[src/rtl/keyvalue_initiator_if.sv]
// Command, response and bus signals between a host and the key/value bus initiator.
// Latency: none, this file only bundles wires.
// Backpressure: valid/ready on the command and response sides, and level ACK on the bus.
interface keyvalue_initiator_if #(
  parameter int DATA_WIDTH = 4,
  parameter int ADDR_WIDTH = 4
);
  // command port
  logic                  cmd_valid_i;
  logic                  cmd_ready_o;
  logic                  cmd_we_i;
  logic [ADDR_WIDTH-1:0] cmd_adr_i;
  logic [DATA_WIDTH-1:0] cmd_key_i;
  logic [DATA_WIDTH-1:0] cmd_dat_i;
  // response port
  logic                  rsp_valid_o;
  logic                  rsp_ready_i;
  logic [DATA_WIDTH-1:0] rsp_dat_o;
  logic                  rsp_err_o;
  // wishbone-style bus
  logic                  CYC_o;
  logic                  STB_o;
  logic                  WE_o;
  logic [ADDR_WIDTH-1:0] ADR_o;
  logic [DATA_WIDTH-1:0] DAT_o;
  logic [DATA_WIDTH-1:0] KEY_o;
  logic [DATA_WIDTH-1:0] SEL_o;
  logic [DATA_WIDTH-1:0] DAT_i;
  logic                  ACK_i;
  logic                  STALL_i;

  // initiator side
  modport master (
    input  cmd_valid_i, cmd_we_i, cmd_adr_i, cmd_key_i, cmd_dat_i,
    output cmd_ready_o,
    output rsp_valid_o, rsp_dat_o, rsp_err_o,
    input  rsp_ready_i,
    output CYC_o, STB_o, WE_o, ADR_o, DAT_o, KEY_o, SEL_o,
    input  DAT_i, ACK_i, STALL_i
  );

  // host plus responder side
  modport slave (
    output cmd_valid_i, cmd_we_i, cmd_adr_i, cmd_key_i, cmd_dat_i,
    input  cmd_ready_o,
    input  rsp_valid_o, rsp_dat_o, rsp_err_o,
    output rsp_ready_i,
    input  CYC_o, STB_o, WE_o, ADR_o, DAT_o, KEY_o, SEL_o,
    output DAT_i, ACK_i, STALL_i
  );
endinterface

[src/rtl/keyvalue_initiator.sv]
// Turns one valid/ready command into one single-beat put/get bus cycle and returns the data or a timeout error.
// Latency: strobe from the cycle after the handshake; response the cycle after ACK is sampled, or after TIMEOUT+1 strobe cycles.
// Backpressure: holds the response until consumed; refuses commands while busy or while a stale ACK is still high.
module keyvalue_initiator #(
  parameter int DATA_WIDTH = 4,
  parameter int ADDR_WIDTH = 4,
  parameter int TIMEOUT    = 15
) (
  input logic                  sys_clk,
  input logic                  sys_rst,
  keyvalue_initiator_if.master kv
);
  localparam int CNT_W = (TIMEOUT > 0) ? $clog2(TIMEOUT + 1) : 1;
  localparam logic [CNT_W-1:0] TMO = CNT_W'(TIMEOUT);

  typedef enum logic [1:0] {IDLE, ACTIVE, RESP} state_t;

  state_t                state_q, state_d;
  logic [CNT_W-1:0]      cnt_q, cnt_d;
  logic                  we_q, we_d;
  logic [ADDR_WIDTH-1:0] adr_q, adr_d;
  logic [DATA_WIDTH-1:0] dat_q, dat_d;
  logic [DATA_WIDTH-1:0] key_q, key_d;
  logic [DATA_WIDTH-1:0] rsp_dat_q, rsp_dat_d;
  logic                  rsp_err_q, rsp_err_d;
  logic                  cmd_ready;
  logic                  cyc;
  logic                  timeout_hit;
  logic                  unused_stall;

  // The responder's stall only delays its ACK; the strobe is held regardless and the timeout keeps counting.
  assign unused_stall = kv.STALL_i;

  assign timeout_hit = (TIMEOUT != 0) && (cnt_q == TMO);

  // State and captured command/response registers
  always_ff @(posedge sys_clk or posedge sys_rst) begin
    if (sys_rst) begin
      state_q   <= IDLE;
      cnt_q     <= '0;
      we_q      <= 1'b0;
      adr_q     <= '0;
      dat_q     <= '0;
      key_q     <= '0;
      rsp_dat_q <= '0;
      rsp_err_q <= 1'b0;
    end else begin
      state_q   <= state_d;
      cnt_q     <= cnt_d;
      we_q      <= we_d;
      adr_q     <= adr_d;
      dat_q     <= dat_d;
      key_q     <= key_d;
      rsp_dat_q <= rsp_dat_d;
      rsp_err_q <= rsp_err_d;
    end
  end

  // Next-state and handshake logic for one bus cycle per command
  always_comb begin
    state_d   = state_q;
    cnt_d     = cnt_q;
    we_d      = we_q;
    adr_d     = adr_q;
    dat_d     = dat_q;
    key_d     = key_q;
    rsp_dat_d = rsp_dat_q;
    rsp_err_d = rsp_err_q;
    cmd_ready = 1'b0;
    cyc       = 1'b0;
    case (state_q)
      IDLE: begin
        // A level ACK still high belongs to the previous cycle; do not start a new one under it.
        cmd_ready = !kv.ACK_i;
        if (kv.cmd_valid_i && !kv.ACK_i) begin
          we_d    = kv.cmd_we_i;
          adr_d   = kv.cmd_adr_i;
          dat_d   = kv.cmd_dat_i;
          key_d   = kv.cmd_key_i;
          cnt_d   = '0;
          state_d = ACTIVE;
        end
      end
      ACTIVE: begin
        cyc = 1'b1;
        if (kv.ACK_i) begin
          // ACK wins over a timeout in the same cycle
          rsp_dat_d = kv.DAT_i;
          rsp_err_d = 1'b0;
          state_d   = RESP;
        end else if (timeout_hit) begin
          rsp_dat_d = '0;
          rsp_err_d = 1'b1;
          state_d   = RESP;
        end else if (TIMEOUT != 0) begin
          cnt_d = cnt_q + 1'b1;
        end
      end
      RESP: begin
        if (kv.rsp_ready_i) begin
          state_d = IDLE;
        end
      end
      default: state_d = IDLE;
    endcase
  end

  // Bus outputs derive from the state register so reset drops them without a clock edge.
  assign kv.cmd_ready_o = cmd_ready && !sys_rst;
  assign kv.CYC_o       = cyc;
  assign kv.STB_o       = cyc;
  assign kv.WE_o        = cyc && we_q;
  assign kv.ADR_o       = cyc ? adr_q : '0;
  assign kv.DAT_o       = cyc ? dat_q : '0;
  assign kv.KEY_o       = cyc ? key_q : '0;
  assign kv.SEL_o       = {DATA_WIDTH{cyc}};
  assign kv.rsp_valid_o = (state_q == RESP);
  assign kv.rsp_dat_o   = rsp_dat_q;
  assign kv.rsp_err_o   = rsp_err_q;
endmodule

[src/flat_wrapper.sv]
// flat-port wrapper written by rule: the top's interface ports become plain ports
module keyvalue_initiator_flat 
#(
  parameter int DATA_WIDTH = 4,
  parameter int ADDR_WIDTH = 4,
  parameter int TIMEOUT    = 15
)
  (sys_clk, sys_rst, kv_cmd_valid_i, kv_cmd_we_i, kv_cmd_adr_i, kv_cmd_key_i, kv_cmd_dat_i, kv_cmd_ready_o, kv_rsp_valid_o, kv_rsp_dat_o, kv_rsp_err_o, kv_rsp_ready_i, kv_CYC_o, kv_STB_o, kv_WE_o, kv_ADR_o, kv_DAT_o, kv_KEY_o, kv_SEL_o, kv_DAT_i, kv_ACK_i, kv_STALL_i);
  keyvalue_initiator_if #(.DATA_WIDTH(DATA_WIDTH), .ADDR_WIDTH(ADDR_WIDTH)) kv_i ();
  input logic sys_clk;
  input logic sys_rst;
  input wire logic [$bits(kv_i.cmd_valid_i)-1:0] kv_cmd_valid_i;
  input wire logic [$bits(kv_i.cmd_we_i)-1:0] kv_cmd_we_i;
  input wire logic [$bits(kv_i.cmd_adr_i)-1:0] kv_cmd_adr_i;
  input wire logic [$bits(kv_i.cmd_key_i)-1:0] kv_cmd_key_i;
  input wire logic [$bits(kv_i.cmd_dat_i)-1:0] kv_cmd_dat_i;
  output wire logic [$bits(kv_i.cmd_ready_o)-1:0] kv_cmd_ready_o;
  output wire logic [$bits(kv_i.rsp_valid_o)-1:0] kv_rsp_valid_o;
  output wire logic [$bits(kv_i.rsp_dat_o)-1:0] kv_rsp_dat_o;
  output wire logic [$bits(kv_i.rsp_err_o)-1:0] kv_rsp_err_o;
  input wire logic [$bits(kv_i.rsp_ready_i)-1:0] kv_rsp_ready_i;
  output wire logic [$bits(kv_i.CYC_o)-1:0] kv_CYC_o;
  output wire logic [$bits(kv_i.STB_o)-1:0] kv_STB_o;
  output wire logic [$bits(kv_i.WE_o)-1:0] kv_WE_o;
  output wire logic [$bits(kv_i.ADR_o)-1:0] kv_ADR_o;
  output wire logic [$bits(kv_i.DAT_o)-1:0] kv_DAT_o;
  output wire logic [$bits(kv_i.KEY_o)-1:0] kv_KEY_o;
  output wire logic [$bits(kv_i.SEL_o)-1:0] kv_SEL_o;
  input wire logic [$bits(kv_i.DAT_i)-1:0] kv_DAT_i;
  input wire logic [$bits(kv_i.ACK_i)-1:0] kv_ACK_i;
  input wire logic [$bits(kv_i.STALL_i)-1:0] kv_STALL_i;
  assign kv_i.cmd_valid_i = kv_cmd_valid_i;
  assign kv_i.cmd_we_i = kv_cmd_we_i;
  assign kv_i.cmd_adr_i = kv_cmd_adr_i;
  assign kv_i.cmd_key_i = kv_cmd_key_i;
  assign kv_i.cmd_dat_i = kv_cmd_dat_i;
  assign kv_cmd_ready_o = kv_i.cmd_ready_o;
  assign kv_rsp_valid_o = kv_i.rsp_valid_o;
  assign kv_rsp_dat_o = kv_i.rsp_dat_o;
  assign kv_rsp_err_o = kv_i.rsp_err_o;
  assign kv_i.rsp_ready_i = kv_rsp_ready_i;
  assign kv_CYC_o = kv_i.CYC_o;
  assign kv_STB_o = kv_i.STB_o;
  assign kv_WE_o = kv_i.WE_o;
  assign kv_ADR_o = kv_i.ADR_o;
  assign kv_DAT_o = kv_i.DAT_o;
  assign kv_KEY_o = kv_i.KEY_o;
  assign kv_SEL_o = kv_i.SEL_o;
  assign kv_i.DAT_i = kv_DAT_i;
  assign kv_i.ACK_i = kv_ACK_i;
  assign kv_i.STALL_i = kv_STALL_i;
  keyvalue_initiator #(.DATA_WIDTH(DATA_WIDTH), .ADDR_WIDTH(ADDR_WIDTH), .TIMEOUT(TIMEOUT)) u_core (.sys_clk(sys_clk), .sys_rst(sys_rst), .kv(kv_i));
endmodule
[config.mk]
export PLATFORM = asap7
export DESIGN_NAME = keyvalue_initiator_flat
export DESIGN_NICKNAME = d
export VERILOG_FILES = /design/src/rtl/keyvalue_initiator_if.sv /design/src/rtl/keyvalue_initiator.sv /design/src/flat_wrapper.sv
export SDC_FILE = /design/constraint.sdc
export NUM_CORES = 1
export LEC_CHECK = 0
export BUFFER_PORTS_ARGS = -buffer_cell BUFx2_ASAP7_75t_R
export CORE_ASPECT_RATIO = 1.5
export CORE_MARGIN = 2
export CORE_UTILIZATION = 49
export CORNER = TC
export DETAILED_ROUTE_END_ITERATION = 6
export PLACE_DENSITY = 0.78
export SYNTH_ARGS = -nofsm -noshare
export SYNTH_HDL_FRONTEND = slang
export SYNTH_SLANG_ARGS = --single-unit
[constraint.sdc]
# times in ps, capacitances in fF
create_clock -name sys_clk -period 410 [get_ports sys_clk]
set_input_delay 20.5 -clock sys_clk [delete_from_list [all_inputs] [get_ports sys_clk]]
set_output_delay 20.5 -clock sys_clk [all_outputs]
set_load 10 [all_outputs]
==> flow_summary_export.csv, run 1 <==
group,metric,value,unit
route,drtIter0Drc,63,
timing,slew_headroom,53.6,%
timing,setup_viol,0,
clocking,root_buffer,"BUFx2",
power_and_ir_drop,p_leak,17.6,nW
placed_design,portBuffers,47,
synthesis,ys_warn_count,1,
power_and_ir_drop,vdd_ir_drop_max,0.00503,V
setup_path,max_stage_delay,124,ps
synthesis,synth_flop_cell,"DFFASRHQNx1",
placed_design,dp_slack,116,ps
setup_path,worstPathArrival,338,ps
floorplan,start_util,51.0,%
grt,grt_first_pass_wirelength,674,um
timing,layout_setup_ws,51.5,ps
route,wl_per_cell,1.61,um
clocking,htreeDepth,1,
finish,drive_gt1_share,47.9,%
synthesis,synth_top_area_cell,"DFFASRHQNx1",
placed_design,dpl_cell_area,23.3,sq um
clocking,numCtsBuffers,3,
placed_design,dp.cells,249,
clocking,clk_pin_slew,43,ps
setup_path,cp_cell_sequence,"NAND2x1, INVx1, BUFx2",
setup_path,crit_fanout,20,
clocking,cts_resized,0,
setup_path,r2r_slack,113,ps
floorplan,die_height,11.5,um
outcome,status,"completed",
finish,final_cells,271,
finish,fin_util,69.9,%
finish,area_growth,37.0,%
setup_path,r2r-end,"u_core.key_q[2]",
synthesis,synth_area_leaders,"DFFASRHQNx1 (50%), OA21x2 (8.4%), AND3x1 (7.2%)",
synthesis,synthCells,137,
floorplan,die-area,103,sq um
clocking,clock-sinks,24,
finish,antenna_cells,0,
route,vias,1487,
synthesis,synth.avg_cell_area,0.133,sq um
synthesis,async_flop_share,100,%
grt,grt_use_total,4.97,%
setup_path,end_kind,"primary output",
clocking,cts_hold_buffers,5,
grt,grt_pass1_vias,1385,
flow_run,drv_cap,0,
placed_design,dp_hpwl,336,um
route,vias_per_cell,5.49,
synthesis,synth_area,18.3,sq um
power_and_ir_drop,power_density,13100,mW/mm^2
setup_path,slowest_stage,"DFFASRHQNx1",
setup_path,rr_worst_depth,4,
floorplan,placementRows,27,
timing,drv_slew,0,
finish,fill_cells,213,
hold_path,hp-class,"primary input to flip-flop",
floorplan,pin_count,49,
grt,grt_max_degree,26,
finish,fin_area,25.0,sq um
clocking,cts_tree,"done",
timing,tightest_slew,148,ps
timing,fin_crit,359,ps
timing,final.setup.tns,0,ps
hold_path,min_delay_worst_endpoint,"u_core.kv.rsp_dat_o[2]",
hold_path,hold_path_depth,3,
synthesis,synth.most_common_cell,"INVx1",
timing,skew,5.07,ps
synthesis,synth_top_area_share,49.8,%
route,routed_wl,436,um
route,drc,0,
setup_path,critPathLaunchType,"flip-flop",
synthesis,synth_cell_types,24,
setup_path,cp.buffers_inverters,2,
timing,final_hold_viol_count,0,
route,antenna_left,0,
synthesis,synth_common_cells,"INVx1 (27), DFFASRHQNx1 (24), AND3x1 (15), OA21x2 (15), OR2x2 (13)",
floorplan,core_area,35.8,sq um
clocking,clock_path_buffers,2,
floorplan,die_w,8.99,um
grt,grt_overflow,0,
finish,finalNetCount,241,
setup_path,crit_type,"flip-flop to primary output",
clocking,clock_latency,49,ps
timing,fmax,2.79,GHz
placed_design,place_congestion,0.543,
route,dr.pass1.iters,3,
timing,post-route-period-util,87.4,%
timing,grt_setup_unrepaired,"false",
setup_path,cp.required,390,ps
setup_path,r2r_start,"u_core.state_q[1]",
hold_path,hp-start,"kv_DAT_i[2]",
synthesis,ys_seq_area_share,49.8,%
synthesis,synth_seq_cells,24,
clocking,post_cts.repair.setup_buffers,0,
setup_path,crit_family,"flip-flops",
-- placed cells by master, fill, tap and decap left out, drive strengths merged, types with 3 or more instances in the layout --
master,netlist,routed
AND3,15,15
AO32,4,4
BUF,13,70
DFFASRHQN,24,24
INV,28,28
NOR2,4,4
OA21,15,15
OR2,13,13
OR3,5,5
OR4,3,3
TIEHI,1,24
-- flip-flops by register name (all words and copies together), names as in the netlist --
| name | cells |
|---|---|
| u_core.adr_q | 4 |
| u_core.cnt_q | 4 |
| u_core.dat_q | 4 |
| u_core.key_q | 4 |
| u_core.kv.rsp_dat_o | 4 |
| u_core.state_q | 2 |
| u_core.kv.rsp_err_o | 1 |
| u_core.we_q | 1 |
-- cell families after synthesis --
kind of cell	count (synthesis)	share of synthesized area (%)
and+or+nand+nor	44	21.7
buffers and inverters	41	12.4
AOI/OAI and AO/OA	27	15.9
DFF	24	49.8
other	1	0.239
-- cell type report --
type | count | area [sq um] | share of cell area (%)
Sequential cell | 24 | 9.10 | 36.3
Multi-Input combinational cell | 71 | 6.87 | 27.4
Timing Repair Buffer | 66 | 4.83 | 19.3
Tap cell | 54 | 1.57 | 6.29
Inverter | 28 | 1.24 | 4.95
Tie cell | 24 | 1.05 | 4.19
Clock buffer | 4 | 0.394 | 1.57
-- worst reg2reg max path, delay by kind of cell (launching register included) --
family	cells	stage delay, ps
simple gates	2	113
buf+inv	1	35
flops	1	128
compound gates	1	18
-- worst max-delay path by stage --
| stage | to | depth (start not counted) | from | slack, ps |
|---|---|---|---|---|
| 6_report | kv_STB_o | 3 | u_core.state_q[1] | 51 |
| 5_1_grt | kv_STB_o | 3 | u_core.state_q[1] | 39 |
| 4_1_cts | kv_STB_o | 3 | u_core.state_q[1] | 54 |
| 3_5_place_dp | kv_STB_o | 3 | u_core.state_q[1] | 116 |
| 3_3_place_gp | kv_CYC_o | 3 | u_core.state_q[1] | 119 |
| 2_1_floorplan | kv_SEL_o[0] | 4 | u_core.state_q[0] | 140 |
-- power breakdown --
group	internal, mW	leakage [nW]	switching [mW]
logic	0.0592	12.9	0.116
registers	0.0975	4.19	0.0189
clock network	0.0158	0.443	0.0207
total	0.172	17.6	0.156
-- through the flow --
step / hold WS (ps) / total power, mW
4_1_cts: 0.00319 / 0.327
3_3_place_gp: 47.9 / 0.288
6_report: 1.63 / 0.328
5_1_grt: -0.0920 / 0.338
3_5_place_dp: 47.9 / 0.291
2_1_floorplan: 30.6 / 0.264
-- layer usage --
metal	share of wire (%)	global-route usage (%)	wire, um
M6	0	0	0
M4	13	2.95	57
M5	5.5	2.05	24
M2	32	9.42	140
M7	0	0	0
M3	49	9.83	213
Power figures use the tool's default switching activity.
==> run 2: changes to the inputs <==
==> constraint.sdc (replaced) <==
# times in ps, capacitances in fF
create_clock -name sys_clk -period 410 [get_ports sys_clk]
set_input_delay 20.5 -clock sys_clk [delete_from_list [all_inputs] [get_ports sys_clk]]
set_output_delay 20.5 -clock sys_clk [all_outputs]
set_load 0.5 [all_outputs]
==> run 2 against run 1 <==
Against the previous run: power fell by 22%; global-route usage rose by 0.33 points; critical path depth rose by 1; largest power group is now sequential cells.
==> flow_summary_export.csv, run 2 (synthesis gave the netlist of run 1 again) <==
group,metric,value,unit
route,dr.pass1.iters,3,
timing,final_hold_viol_count,0,
placed_design,dp.cells,250,
clocking,root_buffer,"BUFx2",
power_and_ir_drop,p_int,0.171,mW
timing,skew,5.32,ps
setup_path,crit_family,"buffers and inverters",
setup_path,rr_worst_depth,4,
flow_run,drv_cap,0,
timing,grt_setup_unrepaired,"false",
route,vias,1465,
power_and_ir_drop,vdd_ir_drop_max,0.00348,V
grt,grt_use_total,5.30,%
finish,fill_cells,202,
setup_path,end_kind,"primary output",
clocking,cts_resized,0,
clocking,clock_path_buffers,2,
power_and_ir_drop,combPwrFrac,41.4,%
route,wl_per_cell,1.66,um
power_and_ir_drop,pwr-share-clk,14.0,%
clocking,clock-sinks,24,
grt,grt_max_degree,26,
power_and_ir_drop,switching_share,33.3,%
timing,fmax,3.15,GHz
setup_path,r2r-end,"u_core.kv.rsp_dat_o[2]",
finish,antenna_cells,0,
timing,tightest_slew,83.6,ps
floorplan,die_w,8.99,um
setup_path,cp.required,390,ps
clocking,numCtsBuffers,3,
floorplan,pin_count,49,
floorplan,die_height,11.5,um
timing,post-route-period-util,77.5,%
clocking,htreeDepth,1,
hold_path,hp-start,"kv_cmd_key_i[0]",
setup_path,crit_fanout,11,
finish,finalNetCount,238,
finish,area_growth,35.9,%
setup_path,crit_cells,4,
hold_path,min_delay_worst_endpoint,"u_core.key_q[0]",
placed_design,portBuffers,47,
grt,grt_first_pass_wirelength,717,um
clocking,cts_tree,"done",
power_and_ir_drop,seqPwrFrac,44.6,%
route,drtIter0Drc,31,
setup_path,cp.buffers_inverters,3,
finish,final_cells,268,
placed_design,dpl_cell_area,23.4,sq um
placed_design,place_congestion,0.545,
power_and_ir_drop,power_density,10300,mW/mm^2
grt,grt_overflow,0,
setup_path,critPathLaunchType,"flip-flop",
setup_path,crit_type,"flip-flop to primary output",
finish,drive_gt1_share,47.2,%
hold_path,hold_path_depth,3,
timing,holdWs,2.44,ps
route,dr_wl_m4,48,um
timing,fin_crit,318,ps
hold_path,hp-class,"primary input to flip-flop",
route,vias_per_cell,5.47,
placed_design,dp_slack,153,ps
clocking,clk_pin_slew,38,ps
finish,final_common_cell,"BUFx2",
route,wl_m2,148,um
clocking,clock_latency,49,ps
timing,setup_viol,0,
setup_path,max_stage_delay,97,ps
setup_path,r2r_slack,151,ps
timing,drv_slew,0,
finish,final_cell_mix,"BUFx2 (64), INVx1 (27), DFFASRHQNx1 (24), TIEHIx1 (24)",
timing,slew_headroom,73.9,%
route,routed_wl,446,um
power_and_ir_drop,p_leak,17.4,nW
floorplan,core_area,35.8,sq um
setup_path,cp_cell_sequence,"BUFx3, NAND2x1, INVx1, BUFx2",
placed_design,dp_hpwl,350,um
outcome,status,"completed",
floorplan,placementRows,27,
setup_path,slowest_stage,"DFFASRHQNx1",
route,drc,0,
floorplan,die-area,103,sq um
floorplan,start_util,51.0,%
setup_path,worstPathArrival,297,ps
timing,layout_setup_ws,92.3,ps
setup_path,r2r_start,"u_core.state_q[1]",
grt,grt_pass1_vias,1471,
route,routed-wl-m3,215,um
timing,final.setup.tns,0,ps
power_and_ir_drop,p_sw,0.0856,mW
finish,fin_area,24.8,sq um
route,antenna_left,0,
run 2: cell count changes in the layout (fill, tap and decap cells not counted):
cell   delta
BUFx2     -4
BUFx3     +1
run 2: how the worst max path moves through the flow:
stage	start	slack, ps	to
6_report	u_core.state_q[1]	92	kv_SEL_o[1]
3_5_place_dp	u_core.state_q[1]	153	kv_SEL_o[1]
5_1_grt	u_core.state_q[1]	76	kv_SEL_o[0]
2_1_floorplan	u_core.cnt_q[0]	169	u_core.cnt_q[2]
4_1_cts	u_core.state_q[1]	92	kv_SEL_o[1]
3_3_place_gp	u_core.state_q[1]	157	kv_CYC_o
run 2: worst min-delay path, cell delays in order:
cell and delay [ps]:
BUFx2 15, OR2x2 22, OA21x2 16
run 2: per-layer routing:
layer / share of wire [%] / track usage [%]
M7: 0 / 0
M6: 0 / 0
M5: 7.4 / 2.71
M4: 11 / 2.26
M3: 48 / 10.5
M2: 33 / 10.4
run 2: area by class of cell:
cell class | instances | area, sq um | area share, %
tap | 54 | 1.57 | 6.34
inverter | 28 | 1.24 | 4.99
sequential | 24 | 9.10 | 36.6
timing repair buffer | 63 | 4.62 | 18.6
multi-input combinational | 71 | 6.87 | 27.6
clock buffer | 4 | 0.394 | 1.58
tie | 24 | 1.05 | 4.23
run 2: power by group through the flow:
stage	Clock (mW)	Sequential, mW	Combinational [mW]
6_report	0.0360	0.115	0.106
5_1_grt	0.0382	0.116	0.114
4_1_cts	0.0364	0.115	0.106
3_5_place_dp	0	0.117	0.105
3_3_place_gp	0	0.116	0.102
2_1_floorplan	0	0.113	0.0804
run 2: timing repair:
| action | CTS | global route |
|---|---|---|
| endpoints found under the hold margin | 31 | 6 |
| hold buffers | 8 | 6 |
| setup buffers | 0 | 0 |
run 2: stage by stage:
step	power [mW]	utilization, %
2_1_floorplan	0.194	-
5_1_grt	0.268	69.4
3_5_place_dp	0.222	65.4
3_3_place_gp	0.218	65.4
6_report	0.257	69.4
4_1_cts	0.258	68.1
